The PDK used here is ASAP7 with modified .lib files: the timing, capacitance and power values were changed, while the .lef, .gds and wire RC files are unchanged. All results below are for the modified .lib, and differ from what the original PDK gives.

`src/rtl/pipeline_hazard_ctrl.sv`:
```
// Central stall/flush sequencer for the 5-stage RV32 pipeline (IF/ID, ID/EX, EX/MEM, MEM/WB + PC).
// Optional performance counters are built only when HAZARD_PERF_CNT_EN is defined.
module pipeline_hazard_ctrl #(
  parameter int unsigned REG_W = 5,
  parameter int unsigned CNT_W = 32
) (
  input  logic             clk,
  input  logic             rst,
  input  logic             en,
  input  logic [REG_W-1:0] id_rs1,
  input  logic [REG_W-1:0] id_rs2,
  input  logic             id_use_rs1,
  input  logic             id_use_rs2,
  input  logic [REG_W-1:0] ex_rd,
  input  logic             ex_mem_read,
  input  logic             ex_redirect,
  input  logic             ex_mdu_start,
  input  logic             mdu_done,
  input  logic             mem_req,
  input  logic             mem_ready,
  input  logic             wb_halt,
  output logic             pc_en,
  output logic             pc_redirect,
  output logic             en_vps1,
  output logic             en_vps2,
  output logic             en_vps3,
  output logic             en_vps4,
  output logic             clear_vps1,
  output logic             clear_vps2,
  output logic             clear_vps3,
  output logic             clear_vps4,
  output logic             halted,
  output logic [CNT_W-1:0] stall_cycles,
  output logic [CNT_W-1:0] flush_count
);

  localparam int unsigned NUM_VPS = 4;

  typedef enum logic [1:0] {
    S_RUN      = 2'd0,
    S_MDU_WAIT = 2'd1,
    S_HALT     = 2'd2
  } state_t;

  state_t             state_q;
  state_t             state_d;
  logic [NUM_VPS-1:0] en_v;
  logic [NUM_VPS-1:0] clr_v;
  logic               load_use;
  logic               mem_wait;
  logic               mdu_stall;
  logic               stall_evt;
  logic               flush_evt;

  // Hazard detection terms
  assign load_use = ex_mem_read && (ex_rd != '0) &&
                    ((id_use_rs1 && (id_rs1 == ex_rd)) ||
                     (id_use_rs2 && (id_rs2 == ex_rd)));
  assign mem_wait = mem_req && !mem_ready;
  assign mdu_stall = ((state_q == S_RUN) && ex_mdu_start && !mdu_done) ||
                     ((state_q == S_MDU_WAIT) && !mdu_done);

  // State register
  always_ff @(posedge clk) begin
    if (rst) begin
      state_q <= S_RUN;
    end else begin
      state_q <= state_d;
    end
  end

  // Next state and control outputs, first matching rule wins
  always_comb begin
    state_d     = state_q;
    en_v        = '1;
    clr_v       = '1;
    pc_en       = 1'b1;
    pc_redirect = 1'b0;
    stall_evt   = 1'b0;
    flush_evt   = 1'b0;

    if (rst) begin
      clr_v   = '0;
      pc_en   = 1'b0;
      state_d = S_RUN;
    end else if (!en) begin
      en_v  = '0;
      pc_en = 1'b0;
    end else if (state_q == S_HALT) begin
      en_v  = '0;
      pc_en = 1'b0;
    end else if (mem_wait) begin
      // A pending MDU wait stays pending across the memory stall
      en_v      = '0;
      pc_en     = 1'b0;
      stall_evt = 1'b1;
    end else if (wb_halt) begin
      state_d = S_HALT;
    end else if (mdu_stall) begin
      pc_en     = 1'b0;
      en_v[0]   = 1'b0;
      en_v[1]   = 1'b0;
      clr_v[2]  = 1'b0;
      state_d   = S_MDU_WAIT;
      stall_evt = 1'b1;
    end else if (state_q == S_MDU_WAIT) begin
      state_d = S_RUN;
    end else if (ex_redirect) begin
      // Squashes the ID instruction, so a coincident load-use stall is moot
      clr_v[0]    = 1'b0;
      clr_v[1]    = 1'b0;
      pc_redirect = 1'b1;
      flush_evt   = 1'b1;
    end else if (load_use) begin
      pc_en     = 1'b0;
      en_v[0]   = 1'b0;
      clr_v[1]  = 1'b0;
      stall_evt = 1'b1;
    end
  end

  assign en_vps1    = en_v[0];
  assign en_vps2    = en_v[1];
  assign en_vps3    = en_v[2];
  assign en_vps4    = en_v[3];
  assign clear_vps1 = clr_v[0];
  assign clear_vps2 = clr_v[1];
  assign clear_vps3 = clr_v[2];
  assign clear_vps4 = clr_v[3];
  assign halted     = (state_q == S_HALT);

`ifdef HAZARD_PERF_CNT_EN
  logic [CNT_W-1:0] stall_q;
  logic [CNT_W-1:0] flush_q;

  // Free-running wrap-around perf counters
  always_ff @(posedge clk) begin
    if (rst) begin
      stall_q <= '0;
      flush_q <= '0;
    end else begin
      if (stall_evt) begin
        stall_q <= stall_q + CNT_W'(1);
      end
      if (flush_evt) begin
        flush_q <= flush_q + CNT_W'(1);
      end
    end
  end

  assign stall_cycles = stall_q;
  assign flush_count  = flush_q;
`else
  logic unused_evt;
  assign unused_evt   = stall_evt ^ flush_evt;
  assign stall_cycles = '0;
  assign flush_count  = '0;
`endif

endmodule

```
`config.mk`:
```
export PLATFORM = asap7
export DESIGN_NAME = pipeline_hazard_ctrl
export DESIGN_NICKNAME = d
export VERILOG_FILES = /design/src/rtl/pipeline_hazard_ctrl.sv
export SDC_FILE = /design/constraint.sdc
export NUM_CORES = 1
export LEC_CHECK = 0
export BC_NLDM_LIB_FILES = /design/modified/asap7sc7p5t_AO_RVT_FF_nldm_211120.lib /design/modified/asap7sc7p5t_INVBUF_RVT_FF_nldm_220122.lib /design/modified/asap7sc7p5t_OA_RVT_FF_nldm_211120.lib /design/modified/asap7sc7p5t_SIMPLE_RVT_FF_nldm_211120.lib /design/modified/asap7sc7p5t_SEQ_RVT_FF_nldm_220123.lib
export BUFFER_PORTS_ARGS = -buffer_cell BUFx2_ASAP7_75t_R
export CAP_MARGIN = 10
export CORE_MARGIN = 1
export CORE_UTILIZATION = 25
export CORNER = BC
export CTS_CLUSTER_SIZE = 30
export DETAILED_ROUTE_END_ITERATION = 16
export RECOVER_POWER = 25
export SYNTH_ARGS = -nofsm -noshare
export SYNTH_HDL_FRONTEND = slang
export SYNTH_SLANG_ARGS = --single-unit
```
`constraint.sdc`:
```
# times in ps, capacitances in fF
create_clock -name clk -period 240 [get_ports clk]
set_input_delay 48 -clock clk [delete_from_list [all_inputs] [get_ports clk]]
set_output_delay 48 -clock clk [all_outputs]
set_load 2 [all_outputs]
```
`asap7_excerpts/config.mk`:
```
# Excerpt of asap7/config.mk
# A value set with ?= is a default, which the design's own settings replace.
export DONT_USE_CELLS          = *x1p*_ASAP7* *xp*_ASAP7*
export DONT_USE_CELLS          += SDF* ICG*
export IO_PLACER_H             ?= M4
export IO_PLACER_V             ?= M5
export MIN_ROUTING_LAYER       ?= M2
export MIN_CLK_ROUTING_LAYER   ?= M4
export MAX_ROUTING_LAYER       ?= M7
```
`asap7_excerpts/tech.lef`:
```
# Excerpt of asap7/lef/asap7_tech_1x_201209.lef
LAYER M2
  TYPE ROUTING ;
  DIRECTION HORIZONTAL ;
  WIDTH 0.018 ;
  PITCH 0.045 0.036 ;
END M2
LAYER M3
  TYPE ROUTING ;
  DIRECTION VERTICAL ;
  PITCH 0.036 ;
  WIDTH 0.018 ;
END M3
LAYER M4
  TYPE ROUTING ;
  DIRECTION HORIZONTAL ;
  PITCH 0.048 ;
  WIDTH 0.024 ;
END M4
LAYER M5
  TYPE ROUTING ;
  DIRECTION VERTICAL ;
  PITCH 0.048 ;
  WIDTH 0.024 ;
END M5
LAYER M6
  TYPE ROUTING ;
  DIRECTION HORIZONTAL ;
  PITCH 0.064 ;
  WIDTH 0.032 ;
END M6
LAYER M7
  TYPE ROUTING ;
  DIRECTION VERTICAL ;
  PITCH 0.064 ;
  WIDTH 0.032 ;
  TYPE ROUTING ;
  DIRECTION VERTICAL ;
END M7
# Excerpt of asap7/lef/asap7sc7p5t_28_R_1x_220121a.lef
SITE asap7sc7p5t
  CLASS CORE ;
  SIZE 0.054 BY 0.270 ;
END asap7sc7p5t
```
`asap7_excerpts/setRC.tcl`:
```
# Excerpt of asap7/setRC.tcl
# kohm/um and fF/um, for estimates until the routed wires are extracted.
set_layer_rc -layer M2 -resistance 4.62311E-02 -capacitance 1.84542E-01
set_layer_rc -layer M3 -resistance 3.63251E-02 -capacitance 1.53955E-01
set_layer_rc -layer M4 -resistance 2.03083E-02 -capacitance 1.89434E-01
set_layer_rc -layer M5 -resistance 1.93005E-02 -capacitance 1.71593E-01
set_layer_rc -layer M6 -resistance 1.18619E-02 -capacitance 1.76146E-01
set_layer_rc -layer M7 -resistance 1.25311E-02 -capacitance 1.47030E-01
set_wire_rc -signal -resistance 3.23151E-02 -capacitance 1.73323E-01
set_wire_rc -clock -resistance 5.13971E-02 -capacitance 1.44549E-01
```
`asap7_excerpts/modified/cells.lib`:
```
/* modified .lib: these are not the original PDK's values */
/* Excerpt of the modified library that the flow read. Cells: for some kinds of gate, the type with
   the most total area after synthesis. It also covers part of the worst setup path after layout.
   Some of that path's arcs have their delay table, with only the index points near the path's slews
   and loads. Of an arc's conditions, only those that set its delay on the path are kept. The other
   tables are samples, cut to their first index points. All files have the units and conditions of
   the first. Other cells, attributes and tables are omitted. */
/* /design/modified/asap7sc7p5t_AO_RVT_FF_nldm_211120.lib (modified) */
library (asap7sc7p5t_AO_RVT_FF_nldm_211120) {
  delay_model : table_lookup;
  capacitive_load_unit (1,ff);
  leakage_power_unit : "1pW";
  time_unit : "1ps";
  voltage_unit : "1V";
  nom_voltage : 0.77;
  lu_table_template (delay_template_7x7_x1) {
    variable_1 : input_net_transition;
    variable_2 : total_output_net_capacitance;
  }
  cell (AO21x1_ASAP7_75t_R) {
    area : 0.08748;
    leakage_power () {
      value : 58.2307;
    }
    pin (Y) {
      direction : output;
      function : "(A1 * A2) + (B)";
    }
    pin (A1) {
      direction : input;
      capacitance : 0.76261;
    }
    pin (A2) {
      direction : input;
      capacitance : 0.780033;
    }
    pin (B) {
      direction : input;
      capacitance : 0.780389;
    }
  }
  cell (AO32x1_ASAP7_75t_R) {
    area : 0.11664;
    pin (Y) {
      direction : output;
      function : "(A1 * A2 * A3) + (B1 * B2)";
      timing () {
        related_pin : "A2";
        timing_sense : positive_unate;
        timing_type : combinational;
        when : "(A1 * A3 * B1 * !B2)";
        cell_rise (delay_template_7x7_x1) {
          index_1 ("10, 20");
          index_2 ("0.72, 1.44, 2.88");
          values ( \
            "23.9891, 27.528, 33.5759", \
            "26.6359, 30.1899, 36.2503" \
          );
        }
      }
    }
    pin (A1) {
      direction : input;
      capacitance : 0.683798;
    }
    pin (A2) {
      direction : input;
      capacitance : 0.577777;
    }
    pin (A3) {
      direction : input;
      capacitance : 0.636461;
    }
    pin (B1) {
      direction : input;
      capacitance : 0.597668;
    }
    pin (B2) {
      direction : input;
      capacitance : 0.544999;
    }
  }
}
/* /design/modified/asap7sc7p5t_INVBUF_RVT_FF_nldm_220122.lib (modified) */
library (asap7sc7p5t_INVBUF_RVT_FF_nldm_211120) {
  lu_table_template (delay_template_7x7_x1) {
    variable_1 : input_net_transition;
    variable_2 : total_output_net_capacitance;
  }
  power_lut_template (power_template_7x7_x1) {
    variable_1 : input_transition_time;
    variable_2 : total_output_net_capacitance;
  }
  cell (BUFx12f_ASAP7_75t_R) {
    area : 0.26244;
    pin (Y) {
      direction : output;
      function : "A";
      timing () {
        related_pin : "A";
        timing_sense : positive_unate;
        timing_type : combinational;
        cell_fall (delay_template_7x7_x1) {
          index_1 ("5, 10");
          index_2 ("5.76, 11.52");
          values ( \
            "11.6394, 13.299", \
            "13.1621, 14.8228" \
          );
        }
      }
    }
    pin (A) {
      direction : input;
      capacitance : 2.73184;
    }
  }
  cell (BUFx2_ASAP7_75t_R) {
    area : 0.0729;
    leakage_power () {
      value : 44.3591;
    }
    pin (Y) {
      direction : output;
      function : "A";
      internal_power () {
        related_pin : "A";
        rise_power (power_template_7x7_x1) {
          index_1 ("5, 10");
          index_2 ("1.44, 2.88");
          values ( \
            "0.22756, 0.237945", \
            "0.220749, 0.229791" \
          );
        }
      }
    }
    pin (A) {
      direction : input;
      capacitance : 0.605894;
    }
  }
  cell (BUFx3_ASAP7_75t_R) {
    area : 0.08748;
    pin (Y) {
      direction : output;
      function : "A";
      timing () {
        related_pin : "A";
        timing_sense : positive_unate;
        timing_type : combinational;
        cell_fall (delay_template_7x7_x1) {
          index_1 ("20, 40");
          index_2 ("1.44, 2.88, 5.76");
          values ( \
            "16.0298, 17.5572, 20.1362", \
            "20.3841, 22.0338, 24.7272" \
          );
        }
      }
    }
    pin (A) {
      direction : input;
      capacitance : 0.728189;
    }
  }
  cell (INVx1_ASAP7_75t_R) {
    area : 0.04374;
    leakage_power () {
      value : 20.8744;
    }
    pin (Y) {
      direction : output;
      function : "!A";
      timing () {
        related_pin : "A";
        timing_sense : negative_unate;
        timing_type : combinational;
        cell_rise (delay_template_7x7_x1) {
          index_1 ("5, 10");
          index_2 ("0.72, 1.44, 2.88");
          values ( \
            "6.79544, 9.37931, 14.439", \
            "8.72925, 11.5796, 16.6164" \
          );
        }
      }
    }
    pin (A) {
      direction : input;
      capacitance : 0.827296;
    }
  }
}
/* /design/modified/asap7sc7p5t_OA_RVT_FF_nldm_211120.lib (modified) */
library (asap7sc7p5t_OA_RVT_FF_nldm_211120) {
  lu_table_template (delay_template_7x7_x1) {
    variable_1 : input_net_transition;
    variable_2 : total_output_net_capacitance;
  }
  cell (OA21x2_ASAP7_75t_R) {
    area : 0.10206;
    leakage_power () {
      value : 94.7144;
    }
    pin (Y) {
      direction : output;
      function : "(A1 * B) + (A2 * B)";
      timing () {
        related_pin : "A1";
        timing_sense : positive_unate;
        timing_type : combinational;
        cell_rise (delay_template_7x7_x1) {
          index_1 ("5, 10, 20");
          index_2 ("1.44, 2.88, 5.76");
          values ( \
            "17.0425, 19.8, 24.5232", \
            "18.635, 21.3931, 26.1127", \
            "21.6881, 24.4178, 29.1278" \
          );
        }
      }
    }
    pin (A1) {
      direction : input;
      capacitance : 0.816231;
    }
    pin (A2) {
      direction : input;
      capacitance : 0.856007;
    }
    pin (B) {
      direction : input;
      capacitance : 0.839944;
    }
  }
}
/* /design/modified/asap7sc7p5t_SIMPLE_RVT_FF_nldm_211120.lib (modified) */
library (asap7sc7p5t_SIMPLE_RVT_FF_nldm_250407) {
  lu_table_template (delay_template_7x7) {
    variable_1 : input_net_transition;
    variable_2 : total_output_net_capacitance;
  }
  power_lut_template (power_template_7x7) {
    variable_1 : input_transition_time;
    variable_2 : total_output_net_capacitance;
  }
  cell (AND2x2_ASAP7_75t_R) {
    area : 0.08748;
    cell_leakage_power : 57.5754;
    leakage_power () {
      value : 57.5754;
    }
    pin (Y) {
      direction : output;
      function : "(A * B)";
    }
    pin (A) {
      direction : input;
      capacitance : 0.752151;
    }
    pin (B) {
      direction : input;
      capacitance : 0.767425;
    }
  }
  cell (AND3x4_ASAP7_75t_R) {
    area : 0.20412;
    pin (Y) {
      direction : output;
      function : "(A * B * C)";
      timing () {
        related_pin : "C";
        timing_sense : positive_unate;
        timing_type : combinational;
        cell_rise (delay_template_7x7) {
          index_1 ("10, 20, 40");
          index_2 ("2.88, 5.76");
          values ( \
            "24.69, 28.0573", \
            "26.3057, 29.6694", \
            "28.6068, 32.0386" \
          );
        }
      }
    }
    pin (A) {
      direction : input;
      capacitance : 1.4434;
    }
    pin (B) {
      direction : input;
      capacitance : 1.38414;
    }
    pin (C) {
      direction : input;
      capacitance : 1.43133;
    }
  }
  cell (AND4x1_ASAP7_75t_R) {
    area : 0.10206;
    pin (Y) {
      direction : output;
      function : "(A * B * C * D)";
      timing () {
        related_pin : "D";
        timing_sense : positive_unate;
        timing_type : combinational;
        cell_rise (delay_template_7x7) {
          index_1 ("5, 10");
          index_2 ("0.72, 1.44");
          values ( \
            "24.5564, 27.8477", \
            "25.2369, 28.5251" \
          );
        }
      }
    }
    pin (A) {
      direction : input;
      capacitance : 0.874595;
    }
    pin (B) {
      direction : input;
      capacitance : 0.816432;
    }
    pin (C) {
      direction : input;
      capacitance : 0.814108;
    }
    pin (D) {
      direction : input;
      capacitance : 0.837974;
    }
  }
  cell (NAND2x1_ASAP7_75t_R) {
    area : 0.08748;
    cell_leakage_power : 37.9719;
    leakage_power () {
      value : 37.9719;
    }
    pin (Y) {
      direction : output;
      function : "(!A) + (!B)";
      timing () {
        related_pin : "A";
        timing_sense : negative_unate;
        timing_type : combinational;
        cell_rise (delay_template_7x7) {
          index_1 ("5, 10, 20");
          index_2 ("0.72, 1.44, 2.88");
          values ( \
            "6.97945, 8.78148, 12.2844", \
            "8.45458, 10.2674, 13.7941", \
            "11.0649, 13.2218, 16.8876" \
          );
        }
      }
    }
    pin (A) {
      direction : input;
      capacitance : 1.38109;
    }
    pin (B) {
      direction : input;
      capacitance : 1.3831;
    }
  }
  cell (NOR2x1_ASAP7_75t_R) {
    area : 0.08748;
    cell_leakage_power : 26.6063;
    leakage_power () {
      value : 26.6063;
    }
    pin (Y) {
      direction : output;
      function : "(!A * !B)";
    }
    pin (A) {
      direction : input;
      capacitance : 1.38359;
    }
    pin (B) {
      direction : input;
      capacitance : 1.40232;
    }
  }
  cell (NOR3x2_ASAP7_75t_R) {
    area : 0.2916;
    pin (Y) {
      direction : output;
      function : "(!A * !B * !C)";
      timing () {
        related_pin : "A";
        timing_sense : negative_unate;
        timing_type : combinational;
        cell_fall (delay_template_7x7) {
          index_1 ("5, 10, 20");
          index_2 ("1.44, 2.88");
          values ( \
            "8.79821, 11.2438", \
            "10.6394, 13.0958", \
            "13.1191, 16.3515" \
          );
        }
      }
    }
    pin (A) {
      direction : input;
      capacitance : 3.6836;
    }
    pin (B) {
      direction : input;
      capacitance : 3.60101;
    }
    pin (C) {
      direction : input;
      capacitance : 3.34249;
    }
  }
  cell (OR4x2_ASAP7_75t_R) {
    area : 0.11664;
    cell_leakage_power : 63.2951;
    leakage_power () {
      value : 63.2951;
    }
    pin (Y) {
      direction : output;
      function : "(A) + (B) + (C) + (D)";
      timing () {
        related_pin : "A";
        timing_sense : positive_unate;
        timing_type : combinational;
        cell_rise (delay_template_7x7) {
          index_1 ("5, 10");
          index_2 ("1.44, 2.88");
          values ( \
            "9.42362, 11.2318", \
            "10.6879, 12.4955" \
          );
        }
      }
    }
    pin (A) {
      direction : input;
      capacitance : 0.867178;
    }
    pin (B) {
      direction : input;
      capacitance : 0.81044;
    }
    pin (C) {
      direction : input;
      capacitance : 0.807422;
    }
    pin (D) {
      direction : input;
      capacitance : 0.831224;
    }
  }
  cell (TIELOx1_ASAP7_75t_R) {
    area : 0.04374;
    cell_leakage_power : 0.726705;
    leakage_power () {
      value : 0.726705;
    }
    pin (L) {
      direction : output;
      function : "0";
    }
  }
  cell (XNOR2x2_ASAP7_75t_R) {
    area : 0.16038;
    cell_leakage_power : 77.1825;
    leakage_power () {
      value : 77.1825;
    }
    pin (Y) {
      direction : output;
      function : "(A * B) + (!A * !B)";
      timing () {
        related_pin : "B";
        timing_sense : non_unate;
        timing_type : combinational;
        cell_rise (delay_template_7x7) {
          index_1 ("5, 10");
          index_2 ("1.44, 2.88, 5.76");
          values ( \
            "25.3505, 28.1919, 33.2694", \
            "27.185, 30.0176, 35.1013" \
          );
        }
      }
      internal_power () {
        related_pin : "B";
        rise_power (power_template_7x7) {
          index_1 ("5, 10, 20");
          index_2 ("1.44, 2.88, 5.76");
          values ( \
            "1.33251, 1.35354, 1.37139", \
            "1.31978, 1.33955, 1.35849", \
            "1.31206, 1.33223, 1.35134" \
          );
        }
      }
    }
    pin (A) {
      direction : input;
      capacitance : 1.37444;
    }
    pin (B) {
      direction : input;
      capacitance : 1.28821;
    }
  }
}
/* /design/modified/asap7sc7p5t_SEQ_RVT_FF_nldm_220123.lib (modified) */
library (asap7sc7p5t_SEQ_RVT_FF_nldm_220123) {
  lu_table_template (delay_template_7x7) {
    variable_1 : input_net_transition;
    variable_2 : total_output_net_capacitance;
  }
  power_lut_template (passive_power_template_7x1) {
    variable_1 : input_transition_time;
  }
  cell (DFFHQNx1_ASAP7_75t_R) {
    area : 0.2916;
    leakage_power () {
      value : 90.4188;
    }
    pin (QN) {
      direction : output;
      function : "IQN";
      timing () {
        related_pin : "CLK";
        timing_sense : non_unate;
        timing_type : rising_edge;
        cell_rise (delay_template_7x7) {
          index_1 ("5, 10");
          index_2 ("0.72, 1.44");
          values ( \
            "26.6664, 29.2981", \
            "27.909, 30.5092" \
          );
        }
      }
    }
    pin (CLK) {
      direction : input;
      capacitance : 0.595091;
      internal_power () {
        when : "(!D * !QN)";
        fall_power (passive_power_template_7x1) {
          index_1 ("5, 10, 20");
          values ( \
            "0.613148, 0.608199, 0.603794" \
          );
        }
      }
    }
    pin (D) {
      direction : input;
      capacitance : 0.708339;
    }
    ff (IQN,IQNN) {
      clocked_on : "CLK";
      next_state : "!D";
    }
  }
}
```
The following results are with the modified .lib, not the original.
-- Yosys cells after proc, flatten, opt, wreduce, memory -nomap -nowiden
Index checks and enable logic that the tools add are counted.
- register bits after elaboration: 2
- output and inout bits: 75
- logic and storage cells: 60
- eq/ne operators: 4
- muxes and demuxes: 37
- bitwise operators: 2
- reduce and logical (&&, ||, !) cells: 16
- operators by type and width (kind ; number):
    1-bit 2-to-1 mux ; 21
    2-bit 2-to-1 mux ; 8
    3-bit 2-to-1 mux ; 5
    4-bit 2-to-1 mux ; 3
    5-bit equality test ; 2
    1-bit logical AND ; 8
    5-bit nonzero test ; 1
    4-bit AND reduction ; 1
    3-bit nonzero test ; 1
    2-bit by 1-bit equality test with 1-bit output, second input constant ; 1
    2-bit equality test, second input constant ; 1
    1-bit logical NOT ; 2
    2-bit logical NOT ; 1
    1-bit logical OR ; 2
    1-bit NOT ; 2

-- Longest topological paths before layout
- word-level depth: 13
- mapped depth: 6
- gate-level depth less buffers: 5

-- Worst setup path after synthesis
OpenSTA, ideal clock, no wires.
- kind: input port to output port
- from: input port ex_rd[4]
- to: output port pc_en
- arrival: 178.5 ps
- required time: 192.0 ps
- path slack: 13.5 ps
- stages: 5
- path buffers: 0
- path through: XNOR2x2 AND4x1 AO32x1 AND3x2 NOR3x2
- cells in the longest elaborated chain, start to end: 13
- elaborated cells on any way between the ends: 17
- those cells by class: eq/ne (2); mux (9); reduce/logical (6)
- ends and longest elaborated chain (element ; RTL line ; source):
    from (decl) ; 14 ; input logic [REG_W-1:0] ex_rd,
    5-bit equality test, on equally long branches ; 57, 58 ;
    1-bit logical AND, on equally long branches ; 57, 58 ;
    1-bit logical OR ; 57 ; ((id_use_rs1 && (id_rs1 == ex_rd)) ||
    1-bit logical AND (*) ; 56 ; assign load_use = ex_mem_read && (ex_rd != '0) &&
    1-bit 2-to-1 mux (*) ; 114 ; end else if (load_use) begin
    1-bit 2-to-1 mux (*) ; 108 ; end else if (ex_redirect) begin
    1-bit 2-to-1 mux (*) ; 106 ; end else if (state_q == S_MDU_WAIT) begin
    1-bit 2-to-1 mux (*) ; 99 ; end else if (mdu_stall) begin
    1-bit 2-to-1 mux (*) ; 97 ; end else if (wb_halt) begin
    1-bit 2-to-1 mux (*) ; 92 ; end else if (mem_wait) begin
    1-bit 2-to-1 mux (*) ; 89 ; end else if (state_q == S_HALT) begin
    1-bit 2-to-1 mux (*) ; 86 ; end else if (!en) begin
    1-bit 2-to-1 mux (*) ; 82 ; if (rst) begin
    to (decl) ; 22 ; output logic pc_en,
Mark *: on every way between the ends. The rest lies on a longest branch, timed or not.

-- Worst setup path after layout
- from: input port ex_rd[2]
- to: output port pc_en
Same word-level chain as after synthesis.

-- The excerpt's cells in the synthesized netlist
- cells by type (cell ; number ; area of all instances (um2)):
    BUFx2 ; 67 ; 4.884
    XNOR2x2 ; 10 ; 1.604
    DFFHQNx1 ; 2 ; 0.583
    NOR2x1 ; 5 ; 0.437
    OA21x2 ; 4 ; 0.408
    AND2x2 ; 4 ; 0.350
    INVx1 ; 8 ; 0.350
    NOR3x2 ; 1 ; 0.292
    AO21x1 ; 3 ; 0.262
    AND4x1 ; 2 ; 0.204
    AO32x1 ; 1 ; 0.117
    OR4x2 ; 1 ; 0.117
    NAND2x1 ; 1 ; 0.087
    TIELOx1 ; 1 ; 0.044
    types not in the excerpt (8) ; 10 ; 1.196
    all cells ; 120 ; 10.935

-- Worst setup path after layout, arc by arc
Extracted parasitics: loads include the wires, and delays are computed at the effective capacitance, not at the whole load.
- kind: input port to output port
- input arrival: 48.0 ps
- arcs (cell ; timing arc ; transitions ; wire delay to the input (ps) ; input slew (ps) ; load capacitance (fF) ; cell delay (ps) ; arrival at the output (ps)):
    BUFx12f ; A -> Y ; fall -> fall ; 0.3 ; 0.9 ; 3.40 ; 9.6 ; 57.9
    XNOR2x2 ; B -> Y ; fall -> rise ; 0.4 ; 5.1 ; 0.94 ; 24.4 ; 82.7
    AND4x1 ; D -> Y ; rise -> rise ; 0.1 ; 9.1 ; 0.93 ; 26.1 ; 108.9
    AO32x1 ; A2 -> Y ; rise -> rise ; 0.1 ; 13.1 ; 2.41 ; 32.3 ; 141.3
    AND3x4 ; C -> Y ; rise -> rise ; 0.2 ; 26.7 ; 5.55 ; 30.0 ; 171.5
    NOR3x2 ; A -> Y ; rise -> fall ; 0.5 ; 17.1 ; 0.80 ; 11.1 ; 183.0
    BUFx3 ; A -> Y ; fall -> fall ; 0.1 ; 20.2 ; 2.22 ; 16.8 ; 199.9
- arrival: 200.1 ps
- required time: 192.0 ps
- path slack: -8.1 ps

The following results are with the modified .lib, not the original.
==> run_results.csv <==
group,metric,value,unit
placement,dp_cells,212,
pwr,p_leak,4.888,nW
finish,fillers,270,
route,top_layer,"M5",
global_route,grt_pass1_vias,1018,
synthesis,synth_flop_cell,"DFFHQNx1",
global_route,grt_pass1_wl,423,um
global_route,globalRouteOverflowTotal,0,
finish,num_antenna_cells,0,
outcome,status,"complete, but fails checks",
critical_path,timing_worst_setup_path_type,"in -> out",
synthesis,synth_cell_types,22,
critical_path,cp.required,192,ps
critical_path,startpoint_type,"input port",
outcome,violations,"negative setup slack",
synthesis,synth-seq-area-share,5.333,%
route,wl_m2,86,um
finish,syn_to_final_growth,43.20,%
floorplan,die_w,8.613,um
finish,fin_cells,216,
synthesis,yosys.area.top_type,"BUFx2",
critical_path,arrival,200,ps
synthesis,yosys-top-cells-count,"BUFx2, XNOR2x2, INVx1",
placement,numPortBuffers,37,
route,wl_m4,42,um
clock_network,numCtsBuffers,3,
route,viasPerCell,4.014,
global_route,grt_max_degree,7,
synthesis,yosys_warnings,1,
sta,tns,-18.81,ps
sta,setup-violations-final,3,
placement,place_ws,-25.54,ps
sta,slew_viol_final,0,
finish,largest_register_ffs,2,
sta,whs,76.91,ps
floorplan,design.core.area,42.34,um^2
sta,maxSlewHeadroom,80.83,%
global_route,gr-usage-all-layers,4.517,%
route,drtAntennaViolNets,0,
sta,skew,0.5620,ps
floorplan,dieArea,74.18,um^2
route,dr.pass1.iters,2,
clock_network,clkSinkCount,2,
synthesis,ys_ff_latch,2,
synthesis,syn_area,10.94,um^2
hold_path,min_path_type,"reg -> reg",
finish,drive_gt1_share,45.83,%
floorplan,row_count,24,
clock_network,htreeDepth,1,
critical_path,crit_fanout,3,
critical_path,endpoint_kind,"primary output",
job,drv_cap,0,
critical_path,worstRegToRegCells,7,
synthesis,syn_area_per_cell,0.09113,um^2
clock_network,cts_buffer_depth,2,
synthesis,yosysTopAreaCellShare,44.67,%
route,totalWireLength,273,um
sta,timing.final.ws_setup,-8.129,ps
hold_path,hold_depth,3,
sta,finalHoldViolCount,0,
route,wire_per_inst,1.264,um
floorplan,fp.dieH,8.613,um
synthesis,synth.area.top_cells,"BUFx2, XNOR2x2, DFFHQNx1, NOR2x1, OA21x2",
route,drt_iter0_markers,4,
route,wl_m3,99,um
sta,fmax,4030,MHz
synthesis,synth_most_common_cell,"BUFx2",
floorplan,boundaryPins,102,
synthesis,async_reset_ff_share,0,%
placement,post_dp_cell_area,13.87,um^2
clock_network,cts-root-buf,"BUFx2",
finish,nets,197,
sta,grt_setup_unrepaired,"true",
clock_network,path_clk_slew,5,ps
route,vias,867,
finish,top_regs,"state_q x2",
synthesis,synthCells,120,
sta,min_period,248.1,ps
clock_network,tritoncts,"done",
pwr,powerDensity,7952,nW/um^2
sta,tightest_slew,61.33,ps
finish,finalInstanceArea,15.66,um^2
sta,fin_crit_sh,103.4,%
clock_network,clkLatencyLatePin,23,ps
floorplan,start_util,25.83,%
route,drc_errors,0,
placement,hpwlAfterDp,250.4,um
finish,largest-register,"state_q",
placement,place_congestion,0.4870,
pwr,ir_drop,0.9959,mV
-- report_power, final --
part / total, W / internal [W] / switching, W
Sequential: 0.0000119 / 0.0000114 / 0.000000518
Clock: 0.0000242 / 0.0000165 / 0.00000766
Combinational: 0.0000884 / 0.0000461 / 0.0000423
-- final timing paths --
check                           startpoint         end  slack (ps)
worst max-delay path              ex_rd[2]       pc_en          -8
worst max register to register  state_q[1]  state_q[0]          82
worst min register to register  state_q[0]  state_q[0]          77
worst min-delay path            state_q[0]  state_q[0]          77
-- metrics by stage --
| stage | power (W) | util (%) |
|---|---|---|
| floorplan | 0.00008730 | - |
| global placement | 0.00008917 | 32.75 |
| detailed placement | 0.00008940 | 32.75 |
| CTS | 0.0001225 | 36.50 |
| global route | 0.0001301 | 36.98 |
| finish | 0.0001245 | 36.98 |
-- routing by layer --
layer  up-vias  GRT usage (%)
M4          56          3.511
M5           0          4.770
M1         346              -
M7           -              0
M2         360          7.499
M6           0              0
M3         105          7.089
-- layout make-up --
cell class | instances | area (um^2) | share of cell area [%]
inverter | 8 | 0.3499 | 2.235
tie | 64 | 2.799 | 17.88
clock buffer | 3 | 0.2187 | 1.397
tap | 48 | 1.400 | 8.939
sequential | 2 | 0.5832 | 3.724
timing repair buffer | 49 | 5.074 | 32.40
multi-input combinational | 42 | 5.234 | 33.43
-- cell usage in the layout, fill, tap and decap left out, drive strengths merged --
master	n
DFFHQN	2
NAND2	1
AO32	1
AOI211	1
TIELO	64
OR4	1
AND4	2
OA21	4
OR2	1
OA211	2
AO21	3
AOI21	2
AND3	2
BUF	52
NOR3	1
INV	8
AND2	4
XNOR2	10
OAI21	1
NOR2	5
AO221	1
-- cell families after synthesis --
group	Yosys count	share of synthesized area, %
flops	2	5.333
other cells	1	0.4000
buf+inv	75	47.87
xor+xnor	10	14.67
simple gates	17	16.13
compound gates	15	15.60
-- critical path: stages --
cell,delay (ps)
BUFx12f,10
XNOR2x2,24
AND4x1,26
AO32x1,32
AND3x4,30
NOR3x2,11
BUFx3,17
-- repair_timing --
item | CTS | global route
setup buffers | 0 | 1
pin swaps | 17 | 5
hold endpoints to repair | 0 | 0
resized for setup | 41 | 5
hold buffers | 0 | 0
endpoints found under the setup margin | 3 | 5
Power figures use the tool's default switching activity.
